File: src/rtl/mpadd_pkg.sv
// Shared definitions for the sequential multi-precision adder: FSM encoding and default sizing.
package mpadd_pkg;

  typedef enum logic [1:0] {
    ST_IDLE = 2'd0,
    ST_RUN  = 2'd1,
    ST_DONE = 2'd2
  } state_e;

  localparam int unsigned CHUNK_DEF  = 32;
  localparam int unsigned NCHUNK_DEF = 4;

endpackage

File: src/rtl/chunk_adder.sv
// Combinational CHUNK-bit adder slice with carry in/out.
// With MPADD_SEQ_OVF_EN defined it also exports the carry into the slice MSB.
module chunk_adder #(
  parameter int unsigned CHUNK = 32
) (
  input  logic [CHUNK-1:0] a,
  input  logic [CHUNK-1:0] b,
  input  logic             ci,
`ifdef MPADD_SEQ_OVF_EN
  output logic             cm,
`endif
  output logic [CHUNK-1:0] s,
  output logic             co
);

  logic [CHUNK:0] full;

  assign full = {1'b0, a} + {1'b0, b} + {{CHUNK{1'b0}}, ci};
  assign s    = full[CHUNK-1:0];
  assign co   = full[CHUNK];

`ifdef MPADD_SEQ_OVF_EN
  // The MSB sum bit is a ^ b ^ carry_in, so the carry in can be recovered from it.
  assign cm = a[CHUNK-1] ^ b[CHUNK-1] ^ full[CHUNK-1];
`endif

endmodule

File: src/rtl/mpadd_seq.sv
// Sequential W-bit add/subtract, one CHUNK-bit slice per cycle, valid/ready on both sides.
// Define MPADD_SEQ_OVF_EN to add the registered signed-overflow output ovf.
module mpadd_seq
  import mpadd_pkg::*;
#(
  parameter int unsigned CHUNK  = CHUNK_DEF,
  parameter int unsigned NCHUNK = NCHUNK_DEF
) (
  input  logic                    clk,
  input  logic                    rst_n,
  input  logic                    in_valid,
  output logic                    in_ready,
  input  logic [CHUNK*NCHUNK-1:0] op_a,
  input  logic [CHUNK*NCHUNK-1:0] op_b,
  input  logic                    sub,
  output logic                    out_valid,
  input  logic                    out_ready,
  output logic [CHUNK*NCHUNK-1:0] sum,
`ifdef MPADD_SEQ_OVF_EN
  output logic                    ovf,
`endif
  output logic                    co
);

  localparam int unsigned W    = CHUNK * NCHUNK;
  localparam int unsigned IDXW = $clog2(NCHUNK + 1);

  state_e          state_q;
  logic [W-1:0]    a_q;
  logic [W-1:0]    b_q;
  logic [W-1:0]    sum_q;
  logic            carry_q;
  logic            co_q;
  logic [IDXW-1:0] idx_q;
  logic            last;
  int unsigned     base;

  logic [CHUNK-1:0] sl_s;
  logic             sl_co;
`ifdef MPADD_SEQ_OVF_EN
  logic             sl_cm;
  logic             ovf_q;
`endif

  assign base = 32'(idx_q) * CHUNK;
  assign last = (idx_q == IDXW'(NCHUNK - 1));

  chunk_adder #(
    .CHUNK (CHUNK)
  ) u_chunk_adder (
    .a  (a_q[base +: CHUNK]),
    .b  (b_q[base +: CHUNK]),
    .ci (carry_q),
`ifdef MPADD_SEQ_OVF_EN
    .cm (sl_cm),
`endif
    .s  (sl_s),
    .co (sl_co)
  );

  always_ff @(posedge clk or negedge rst_n) begin
    if (!rst_n) begin
      state_q <= ST_IDLE;
      a_q     <= '0;
      b_q     <= '0;
      sum_q   <= '0;
      carry_q <= 1'b0;
      co_q    <= 1'b0;
      idx_q   <= '0;
`ifdef MPADD_SEQ_OVF_EN
      ovf_q   <= 1'b0;
`endif
    end else begin
      unique case (state_q)
        ST_IDLE: begin
          if (in_valid) begin
            a_q     <= op_a;
            // Subtraction is A + ~B + 1; the +1 enters through the carry register.
            b_q     <= sub ? ~op_b : op_b;
            carry_q <= sub;
            idx_q   <= '0;
            state_q <= ST_RUN;
          end
        end
        ST_RUN: begin
          sum_q[base +: CHUNK] <= sl_s;
          carry_q              <= sl_co;
          if (last) begin
            co_q    <= sl_co;
`ifdef MPADD_SEQ_OVF_EN
            ovf_q   <= sl_cm ^ sl_co;
`endif
            idx_q   <= '0;
            state_q <= ST_DONE;
          end else begin
            idx_q <= idx_q + IDXW'(1);
          end
        end
        ST_DONE: begin
          if (out_ready) state_q <= ST_IDLE;
        end
        default: state_q <= ST_IDLE;
      endcase
    end
  end

  assign in_ready  = (state_q == ST_IDLE);
  assign out_valid = (state_q == ST_DONE);
  assign sum       = sum_q;
  assign co        = co_q;
`ifdef MPADD_SEQ_OVF_EN
  assign ovf       = ovf_q;
`endif

endmodule

File: config.mk
export PLATFORM = asap7
export DESIGN_NAME = mpadd_seq
export DESIGN_NICKNAME = d
export VERILOG_FILES = /design/src/rtl/mpadd_pkg.sv /design/src/rtl/chunk_adder.sv /design/src/rtl/mpadd_seq.sv
export SDC_FILE = /design/constraint.sdc
export NUM_CORES = 1
export LEC_CHECK = 0
export BUFFER_PORTS_ARGS = -buffer_cell BUFx3_ASAP7_75t_R
export CORE_MARGIN = 1.2
export CORE_UTILIZATION = 45
export CORNER = WC
export DETAILED_ROUTE_END_ITERATION = 16
export HOLD_SLACK_MARGIN = 10.0
export PLACE_DENSITY = 0.66
export SETUP_SLACK_MARGIN = 40.0
export SLEW_MARGIN = 20
export SYNTH_ARGS = -nofsm -noshare
export SYNTH_HDL_FRONTEND = slang
export SYNTH_SLANG_ARGS = --single-unit
File: constraint.sdc
# times in ps, capacitances in fF
create_clock -name clk -period 1525 [get_ports clk]
set_input_delay 0 -clock clk [delete_from_list [all_inputs] [get_ports clk]]
set_output_delay 0 -clock clk [all_outputs]
set_load 10 [all_outputs]
### Yosys cells after proc, flatten, opt, wreduce, memory -nomap -nowiden

Cells that the tools add are included.

| operators by class | value |
|---|---|
| add/sub/neg operators | 4 |
| $mul | 0 |
| div/mod/pow operators | 0 |
| magnitude comparators | 0 |
| equal/unequal tests | 6 |
| shift-type cells | 4 |
| muxes and demuxes | 11 |
| bitwise logic cells | 1 |
| reduce and logical (&&, ||, !) cells | 6 |

Operator list:

| operator | count |
|---|---|
| 128-bit by 9-bit variable part select with 32-bit output | 2 |
| 128-bit bitwise mux | 1 |
| 128-bit two-way mux | 1 |
| 128-bit NOT | 1 |
| 32-bit by 34-bit variable shift with 128-bit output, first input constant | 1 |
| 32-bit by 34-bit variable part select with 128-bit output | 1 |
| 8-bit negator with 34-bit output | 1 |
| 32-bit by 32-bit adder with 33-bit output | 1 |
| 33-bit by 1-bit adder with 33-bit output | 1 |
| 2-bit two-way mux | 3 |
| 3-bit two-way mux | 2 |
| 2-bit one-hot mux with 3 select lines | 1 |
| 3-bit one-hot mux with 2 select lines | 1 |
| 2-bit AND reduction | 3 |
| 2-bit != test, second input constant | 2 |
| 3-bit by 1-bit adder with 3-bit output, second input constant | 1 |
| 3-bit by 2-bit == test with 1-bit output, second input constant | 1 |
| 3-bit AND reduction | 1 |
| 2-bit by 1-bit == test with 1-bit output, second input constant | 1 |
| 2-bit == test, second input constant | 1 |
| 2-bit logical NOT | 1 |
| 2-bit by 1-bit != test with 1-bit output, second input constant | 1 |
| 1-bit one-hot mux with 2 select lines | 1 |
| 2-bit nonzero test | 1 |
| 1-bit two-way mux | 1 |

| storage, ports and cells | value |
|---|---|
| bits in registers | 391 |
| latch bits | 0 |
| bits in writable memories | 0 |
| memory bits (read-only) | 0 |
| input bits | 261 |
| memories kept | 0 |

### Longest topological paths before layout

Gate-level depths: netlist (run 1).

| depth | value |
|---|---|
| depth in word-level cells | 5 |
| depth in mapped cells | 21 |
| depth with buffers taken out | 15 |

### Modules after synthesis

A second synthesis (run 1) with hierarchy kept.

| unflattened totals | value |
|---|---|
| cell total of the unflattened synthesis | 2,352 |
| area, all modules | 333.430 µm² |

By module, submodules not included:

| module | instances | cells each | area each (µm²) | seq. area each (µm²) |
|---|---|---|---|---|
| mpadd_seq | 1 | 2,044 | 298.875 | 148.220 |
| chunk_adder | 1 | 308 | 34.555 | 0.000 |

### Least setup slack after synthesis (run 1)

OpenSTA, ideal clock, no wires.

| path | value |
|---|---|
| kind | reg-to-reg |
| start point | register idx_q[1] |
| end point | register sum_q[122] (netlist: sum[122]) |
| setup time | 34.8 ps |
| arrival time | 920.4 ps |
| data required time | 1,490.2 ps |
| slack | 569.8 ps |
| stages on the path, launching flop included | 22 |
| period minus slack after synthesis | 955.2 ps |
| path through | DFFASRHQNx1 BUFx6f BUFx12f BUFx6f BUFx3 BUFx2 BUFx2 NAND2x1 OA211x2 OA21x2 FAx1 INVx1 FAx1 INVx1 MAJx2 AO22x1 AO221x1 AO221x1 AOI21x1 OA211x2 XNOR2x1 AO21x1 |

| on the way | value |
|---|---|
| word-level cells in the longest chain between the ends | 5 |

Ends and longest elaborated chain:

| element | RTL line | source |
|---|---|---|
| from (decl) | mpadd_seq.sv:34 | `logic [IDXW-1:0] idx_q;` |
| from (signal assigned) | mpadd_seq.sv:96 | `idx_q <= idx_q + IDXW'(1);` |
| 128-bit by 9-bit variable part select with 32-bit output, on equally long branches | mpadd_seq.sv:51, mpadd_seq.sv:52 |  |
| 32-bit by 32-bit adder with 33-bit output | chunk_adder.sv:18 | `assign full = {1'b0, a} + {1'b0, b} + {{CHUNK{1'b0}}, ci};` |
| 33-bit by 1-bit adder with 33-bit output | chunk_adder.sv:18 |  |
| 32-bit by 34-bit variable part select with 128-bit output | mpadd_seq.sv:86 | `sum_q[base +: CHUNK] <= sl_s;` |
| 128-bit bitwise mux * | mpadd_seq.sv:86 |  |
| to (signal, indexed assignment) | mpadd_seq.sv:86 |  |
| to (decl) | mpadd_seq.sv:31 | `logic [W-1:0] sum_q;` |

Mark *: on every way between the ends. The rest lies on a longest branch, timed or not.
A chain may end at the register's enable or synchronous reset.

### Worst setup path in the final report (run 1)

| path | value |
|---|---|
| start point | register idx_q[1] |
| end point | register sum_q[123] (netlist: sum[123]) |

Same word-level chain as after synthesis.

==> out/qor.txt, run 1 <==
Worst-path clk slew -> 25 ps
VDD IR max -> 2070 uV
flop2flop setup slack -> 497 ps
Tightest Pin Transition -> 252 ps
number of antenna diodes -> 0
setup ws final -> 497 ps
area of placed instances -> 393 sq um
WL M4 -> 1160 microns
H-tree Lvls -> 1
routed len/inst -> 2.37 microns
max-slew violations -> 0
WHS Path Cells -> 8
Main synth FF type -> DFFASRHQNx1
Max Freq -> 0.973 GHz
most common library cells after synthesis -> DFFASRHQNx1, AO21x1, NAND2x1
cell taking the most area after synthesis -> DFFASRHQNx1
Power Total -> 2.21 mW
hold slack -> 16.7 ps
vias per cell -> 6.76
xor/xnor share of the synthesized area -> 0.0810
P_sw -> 0.974 mW
count of final hold-check violations -> 0
Post-CTS Setup Bufs -> 0
CP max stage delay -> 149 ps
Fillers -> 3520
Switching Share -> 0.441
main combinational cell family by area after synthesis -> compound AO/OA/AOI/OAI gates
M2 wire length -> 3460 microns
Clock Path Buffers -> 3
Final Util -> 0.650
cts hold-fix bufs -> 664
DPL Wire Length -> 6850 microns
Final Setup Violations -> 0
DRT Pass-1 Iters -> 4
Area Growth Syn to Fin -> 42.2%
GRT Total Usage -> 0.124
maximum fanout along the worst path -> 68
Final Cycle Share -> 0.674
GRT overflow -> 0
post-route minimum period -> 1028 ps
Mean Syn Cell Area -> 0.146 sq um
M3 routed WL -> 5560 microns
Storage cell area -> 148 sq um
Seq/Total Area, Yosys -> 0.431
most frequent cell after synthesis -> DFFASRHQNx1
YS warnings -> 1
Post-Place Worst Slack -> 515 ps
placed insts -> 3273
Compound-Gate Fraction of Synth Area -> 0.232
skew final -> 15.4 ps
Worst EP required -> 1627 ps
reg-to-reg startpoint -> idx_q[1]
Total Wirelength -> 10600 microns
status -> finished, final reports clean
cell area after layout -> 489 sq um
CP most frequent cell -> AO21x1
Multi-input gate area -> 173 sq um
Hold Path Class -> in -> reg
PwrDens -> 4520 nW/um^2
Mapped Cells -> 2361
Logic pwr share -> 0.697
ANT nets after route -> 0
full die area -> 903 sq um
vias in the first global route -> 25000
Die H -> 30.0 microns
share of layout cells above drive strength 1 -> 0.566
simple-gate share of the synthesized area -> 0.184
CTS tree -> done
largest net degree at the start of global routing -> 93
I/O pin count -> 392
Via Count -> 30200
Synth cell types -> 46
post-synthesis adder-cell area fraction -> 0.00615
flops & latches, synth -> 391
CP cell instances -> BUFx5, BUFx3, AND2x2, AO21x1, NOR3x1, OR4x1, OA211x2, AO21x1, AOI221x1, OA31x2, OA21x2, XNOR2x1, AO21x2
Critical R2R Capture -> sum[123]
GPL Wtd Cong -> 0.590
final cell count without fillers -> 4467
final setup TNS -> 0 ps
critical path class -> reg -> reg
Slew headroom -> 0.213
RSZ-0062 raised after global routing -> no
synth top area cells -> DFFASRHQNx1, AO21x1, NAND2x1, OA21x2, AND2x2
CP max-delay cell -> BUFx3
Mapped Area -> 344 sq um
WHS Endpoint -> b_q[108]
residual DRC count -> 0
top cell type's share of synthesized area -> 0.431
max cap viols -> 0
CTS buffer count -> 23
Leakage -> 4990 nW
layout net count -> 4462
hold path start -> op_b[108]
Root Buffer -> BUFx8
Crit. End Element -> flop
Starting Density -> 0.457
ys async rst share -> 1.00
Port Buffer Count -> 391
first-pass GRT wire length -> 14200 microns
Reg2Reg Depth -> 13
core area -> 752 sq um
clock share of power -> 0.081
register share of total power -> 0.222
Clock Latency Late Sink -> 137 ps
critical path launch point type -> flop
row count -> 101
DRT iter0 DRCs -> 796
P_int -> 1.23 mW
Die Span X -> 30.0 microns
Sink Count -> 391
worst path arrival time -> 1130 ps
highest routed layer -> M5
-- flip-flops by register name (all words and copies together), names as in the netlist --
register,count
co,1
idx_q,3
state_q,2
b_q,128
carry_q,1
sum,128
a_q,128
-- logic make-up after synthesis --
| group | Yosys count |
|---|---|
| buf+inv | 367 |
| compound gates | 711 |
| simple gates | 703 |
| fa+ha+maj | 15 |
| flops | 391 |
| xor+xnor | 173 |
| other cells | 1 |
-- layout by cell type, fill, tap and decap left out, types with 7 or more instances in the layout --
master       Yosys  layout
OAI21x1         30      30
AND4x1           9       9
AO221x1          8       8
AOI211x1        32      32
BUFx16f          0      28
OA211x2         87      87
OA22x2           9       9
XNOR2x1          8       8
OR3x1           13      13
DFFASRHQNx1    391     391
NOR2x1         106     106
OR2x2           37      37
BUFx2          126    1155
BUFx10           0       8
BUFx3           16     395
INVx1          209     208
AO32x1           8       8
AO21x2           8       8
XOR2x2         107     107
AND3x1          29      29
BUFx5            0      13
AO211x2         33      33
AO21x1         276     276
NOR3x1          10      10
XNOR2x2         58      58
TIEHIx1          1     391
OR4x1           22      22
AOI21x1         13      13
INVx4            0       7
NAND2x1        255     255
MAJx2           13      13
AND2x2         212     212
OA21x2         186     186
-- worst max-delay path by stage --
stage	startpoint	depth (start not counted)	to
2_1_floorplan	idx_q[1]	21	sum[122]
3_3_place_gp	idx_q[1]	15	sum[126]
3_5_place_dp	idx_q[1]	15	sum[126]
4_1_cts	idx_q[1]	15	sum[94]
5_1_grt	idx_q[1]	13	sum[123]
6_report	idx_q[1]	13	sum[123]
-- per-layer routing --
metal	global-route usage	up-vias
M6	0	0
M3	0.270	2269
M7	0	-
M2	0.284	16600
M5	0.0235	0
M4	0.0281	297
M1	-	11100
-- critical path: cells and delay by family, from the launching register on --
kind,cells,cell delay (ps)
AO/OA/AOI/OAI,7,363
XOR/XNOR,1,44
buffers and inverters,2,262
flip-flops,1,108
AND/OR/NAND/NOR,3,172
-- power by group through the flow --
| stage | Sequential [mW] | Clock [mW] | Combinational [mW] |
|---|---|---|---|
| after detailed placement | 0.493 | 0 | 1.39 |
| after global routing | 0.495 | 0.187 | 1.60 |
| after global placement | 0.493 | 0 | 1.37 |
| after floorplan | 0.479 | 0 | 1.16 |
| after CTS | 0.488 | 0.180 | 1.47 |
| final | 0.489 | 0.179 | 1.54 |
-- final cells by class --
| class | instances | share of cell area |
|---|---|---|
| Clock buffer | 30 | 0.0170 |
| Clock inverter | 10 | 0.00179 |
| Inverter | 210 | 0.0190 |
| Multi-Input combinational cell | 1602 | 0.354 |
| Sequential cell | 391 | 0.303 |
| Tap cell | 253 | 0.0151 |
| Tie cell | 391 | 0.0350 |
| Timing Repair Buffer | 1580 | 0.255 |
Power figures use the tool's default switching activity.
==> run 2, diff against run 1 <==
PLACE_DENSITY = 0.68   (was 0.66)
clock period = 890 ps   (was 1525 ps; I/O delays follow)
==> run 2 against run 1 <==
Wire length grew 2.1%. Global-route usage grew 0.28 points. Die area is the same. Sequential share of layout area grew 0.065 points. Clock skew grew 1.2 ps. Critical path depth is the same. Combinational power grew 71%. Sequential power grew 73%. Design area shrank 0.21%. Hold slack lost 1.1 ps. Power grew 71%.
==> out/qor.txt, run 2 (synthesis results as in run 1) <==
status -> finished, final reports clean (unchanged)
Critical R2R Capture -> sum[123] (unchanged)
critical path launch point type -> flop (unchanged)
Leakage -> 4960 nW (was 4990 nW)
flop2flop setup slack -> 60 ps (was 497 ps)
count of final hold-check violations -> 0 (unchanged)
Switching Share -> 0.446 (was 0.441)
layout net count -> 4469 (was 4462)
cell area after layout -> 488 sq um (was 489 sq um)
Final Setup Violations -> 0 (unchanged)
GRT Total Usage -> 0.127 (was 0.124)
core area -> 752 sq um (unchanged)
Worst EP required -> 997 ps (was 1627 ps)
worst path arrival time -> 937 ps (was 1130 ps)
Port Buffer Count -> 391 (unchanged)
share of layout cells above drive strength 1 -> 0.567 (was 0.566)
CTS tree -> done (unchanged)
Reg2Reg Depth -> 13 (unchanged)
RSZ-0062 raised after global routing -> no (unchanged)
Total Wirelength -> 10800 microns (was 10600 microns)
maximum fanout along the worst path -> 38 (was 68)
max cap viols -> 0 (unchanged)
Clock Latency Late Sink -> 139 ps (was 137 ps)
M2 wire length -> 3340 microns (was 3460 microns)
ANT nets after route -> 0 (unchanged)
hold path start -> op_a[96] (was op_b[108])
WHS Endpoint -> a_q[96] (was b_q[108])
post-route minimum period -> 830 ps (was 1028 ps)
VDD IR max -> 3760 uV (was 2070 uV)
residual DRC count -> 0 (unchanged)
register share of total power -> 0.224 (was 0.222)
CTS buffer count -> 23 (unchanged)
commonest non-fill, non-tap cell in the layout -> BUFx2 (unchanged)
reg-to-reg startpoint -> idx_q[1] (unchanged)
P_sw -> 1.69 mW (was 0.974 mW)
Slew headroom -> 0.203 (was 0.213)
number of antenna diodes -> 0 (unchanged)
full die area -> 903 sq um (unchanged)
DPL Wire Length -> 7250 microns (was 6850 microns)
DRT Pass-1 Iters -> 4 (unchanged)
I/O pin count -> 392 (unchanged)
Die H -> 30.0 microns (unchanged)
Final Cycle Share -> 0.932 (was 0.674)
Crit. End Element -> flop (unchanged)
vias in the first global route -> 25700 (was 25000)
H-tree Lvls -> 1 (unchanged)
Max Freq -> 1.21 GHz (was 0.973 GHz)
Root Buffer -> BUFx8 (unchanged)
Tightest Pin Transition -> 255 ps (was 252 ps)
DRT iter0 DRCs -> 645 (was 796)
Logic pwr share -> 0.697 (about the same)
max-slew violations -> 0 (unchanged)
first-pass GRT wire length -> 14400 microns (was 14200 microns)
Area Growth Syn to Fin -> 41.9% (was 42.2%)
clock share of power -> 0.079 (was 0.081)
GPL Wtd Cong -> 0.618 (was 0.590)
skew final -> 16.5 ps (was 15.4 ps)
WHS Path Cells -> 7 (was 8)
Starting Density -> 0.457 (unchanged)
Clock Path Buffers -> 3 (unchanged)
largest net degree at the start of global routing -> 87 (was 93)
M3 routed WL -> 5780 microns (was 5560 microns)
Hold Path Class -> in -> reg (unchanged)
Worst-path clk slew -> 26 ps (was 25 ps)
most frequent cells in the layout -> BUFx2, BUFx3, DFFASRHQNx1, TIEHIx1, AO21x1 (unchanged)
Via Count -> 30300 (was 30200)
Die Span X -> 30.0 microns (unchanged)
WL M4 -> 1170 microns (was 1160 microns)
PwrDens -> 7750 nW/um^2 (was 4520 nW/um^2)
P_int -> 2.09 mW (was 1.23 mW)
vias per cell -> 6.76 (about the same)
routed len/inst -> 2.42 microns (was 2.37 microns)
area of placed instances -> 394 sq um (was 393 sq um)
final setup TNS -> 0 ps (unchanged)
Sink Count -> 391 (unchanged)
GRT overflow -> 0 (unchanged)
critical path class -> reg -> reg (unchanged)
row count -> 101 (unchanged)
==> run 2: changes by cell type in the layout (fill, tap and decap cells not counted), sizes merged <==
cell	before	now
BUF	1610	1617
CKINVDC	0	1
INV	220	218
==> run 2: worst max-delay path: stages, from the launching register on <==
cell and delay (ps):
DFFASRHQNx1 102, BUFx10 61, BUFx4f 73, NAND2x1 43, OA21x2 43, NOR3x1 21
OR4x1 80, OA211x2 68, AO21x1 49, AOI221x1 55, OA31x2 67, OA21x2 38
XNOR2x1 44, AO21x2 45
==> run 2: repair_timing <==
action,in CTS,in global routing
hold buffers,669,470
setup buffers,0,1
endpoints found under the setup margin,0,21
hold endpoints to repair,519,166
==> run 2: per-layer routing <==
metal,vias up,GRT usage
M1,11100,-
M2,16500,0.278
M3,2300,0.280
M4,326,0.0268
M5,4,0.0339
M6,0,0
M7,-,0
==> run 2: stage by stage <==
stage	setup slack [ps]	std cells	utilization	total power [mW]	hold slack, ps
floorplan	13.4	2751	-	2.82	-28.2
global placement	63.5	3287	0.524	3.21	21.6
detailed placement	53.5	3289	0.524	3.24	22.2
CTS	50.8	3997	0.601	3.67	-73.4
global route	41.6	4473	0.648	3.90	11.3
finish	60.4	4473	0.648	3.78	15.6
==> run 2: area by class of cell <==
type	count	area, sq um
fillers	3486	265
clock buffers	30	7.84
clock inverters	9	1.14
tie cells	391	17.1
flip-flops and latches	391	148
repair buffers	1587	124
well taps	253	7.38
inverters	210	9.30
multi-input cells	1602	173
==> run 2: worst max path at each step <==
| stage | from | endpoint | slack [ps] | cells after the start |
|---|---|---|---|---|
| global route | idx_q[1] | sum[126] | 42 | 16 |
| CTS | idx_q[0] | sum[126] | 51 | 14 |
| floorplan | idx_q[1] | sum[58] | 13 | 21 |
| detailed placement | idx_q[0] | sum[126] | 53 | 14 |
| finish | idx_q[1] | sum[123] | 60 | 13 |
| global placement | idx_q[0] | sum[26] | 64 | 14 |
==> run 2: power by group through the flow <==
stage	clock (mW)	combinational, mW	sequential [mW]
after floorplan	0	2.00	0.820
after global placement	0	2.36	0.853
after detailed placement	0	2.39	0.854
after CTS	0.297	2.53	0.846
after global routing	0.309	2.73	0.856
final	0.297	2.64	0.848
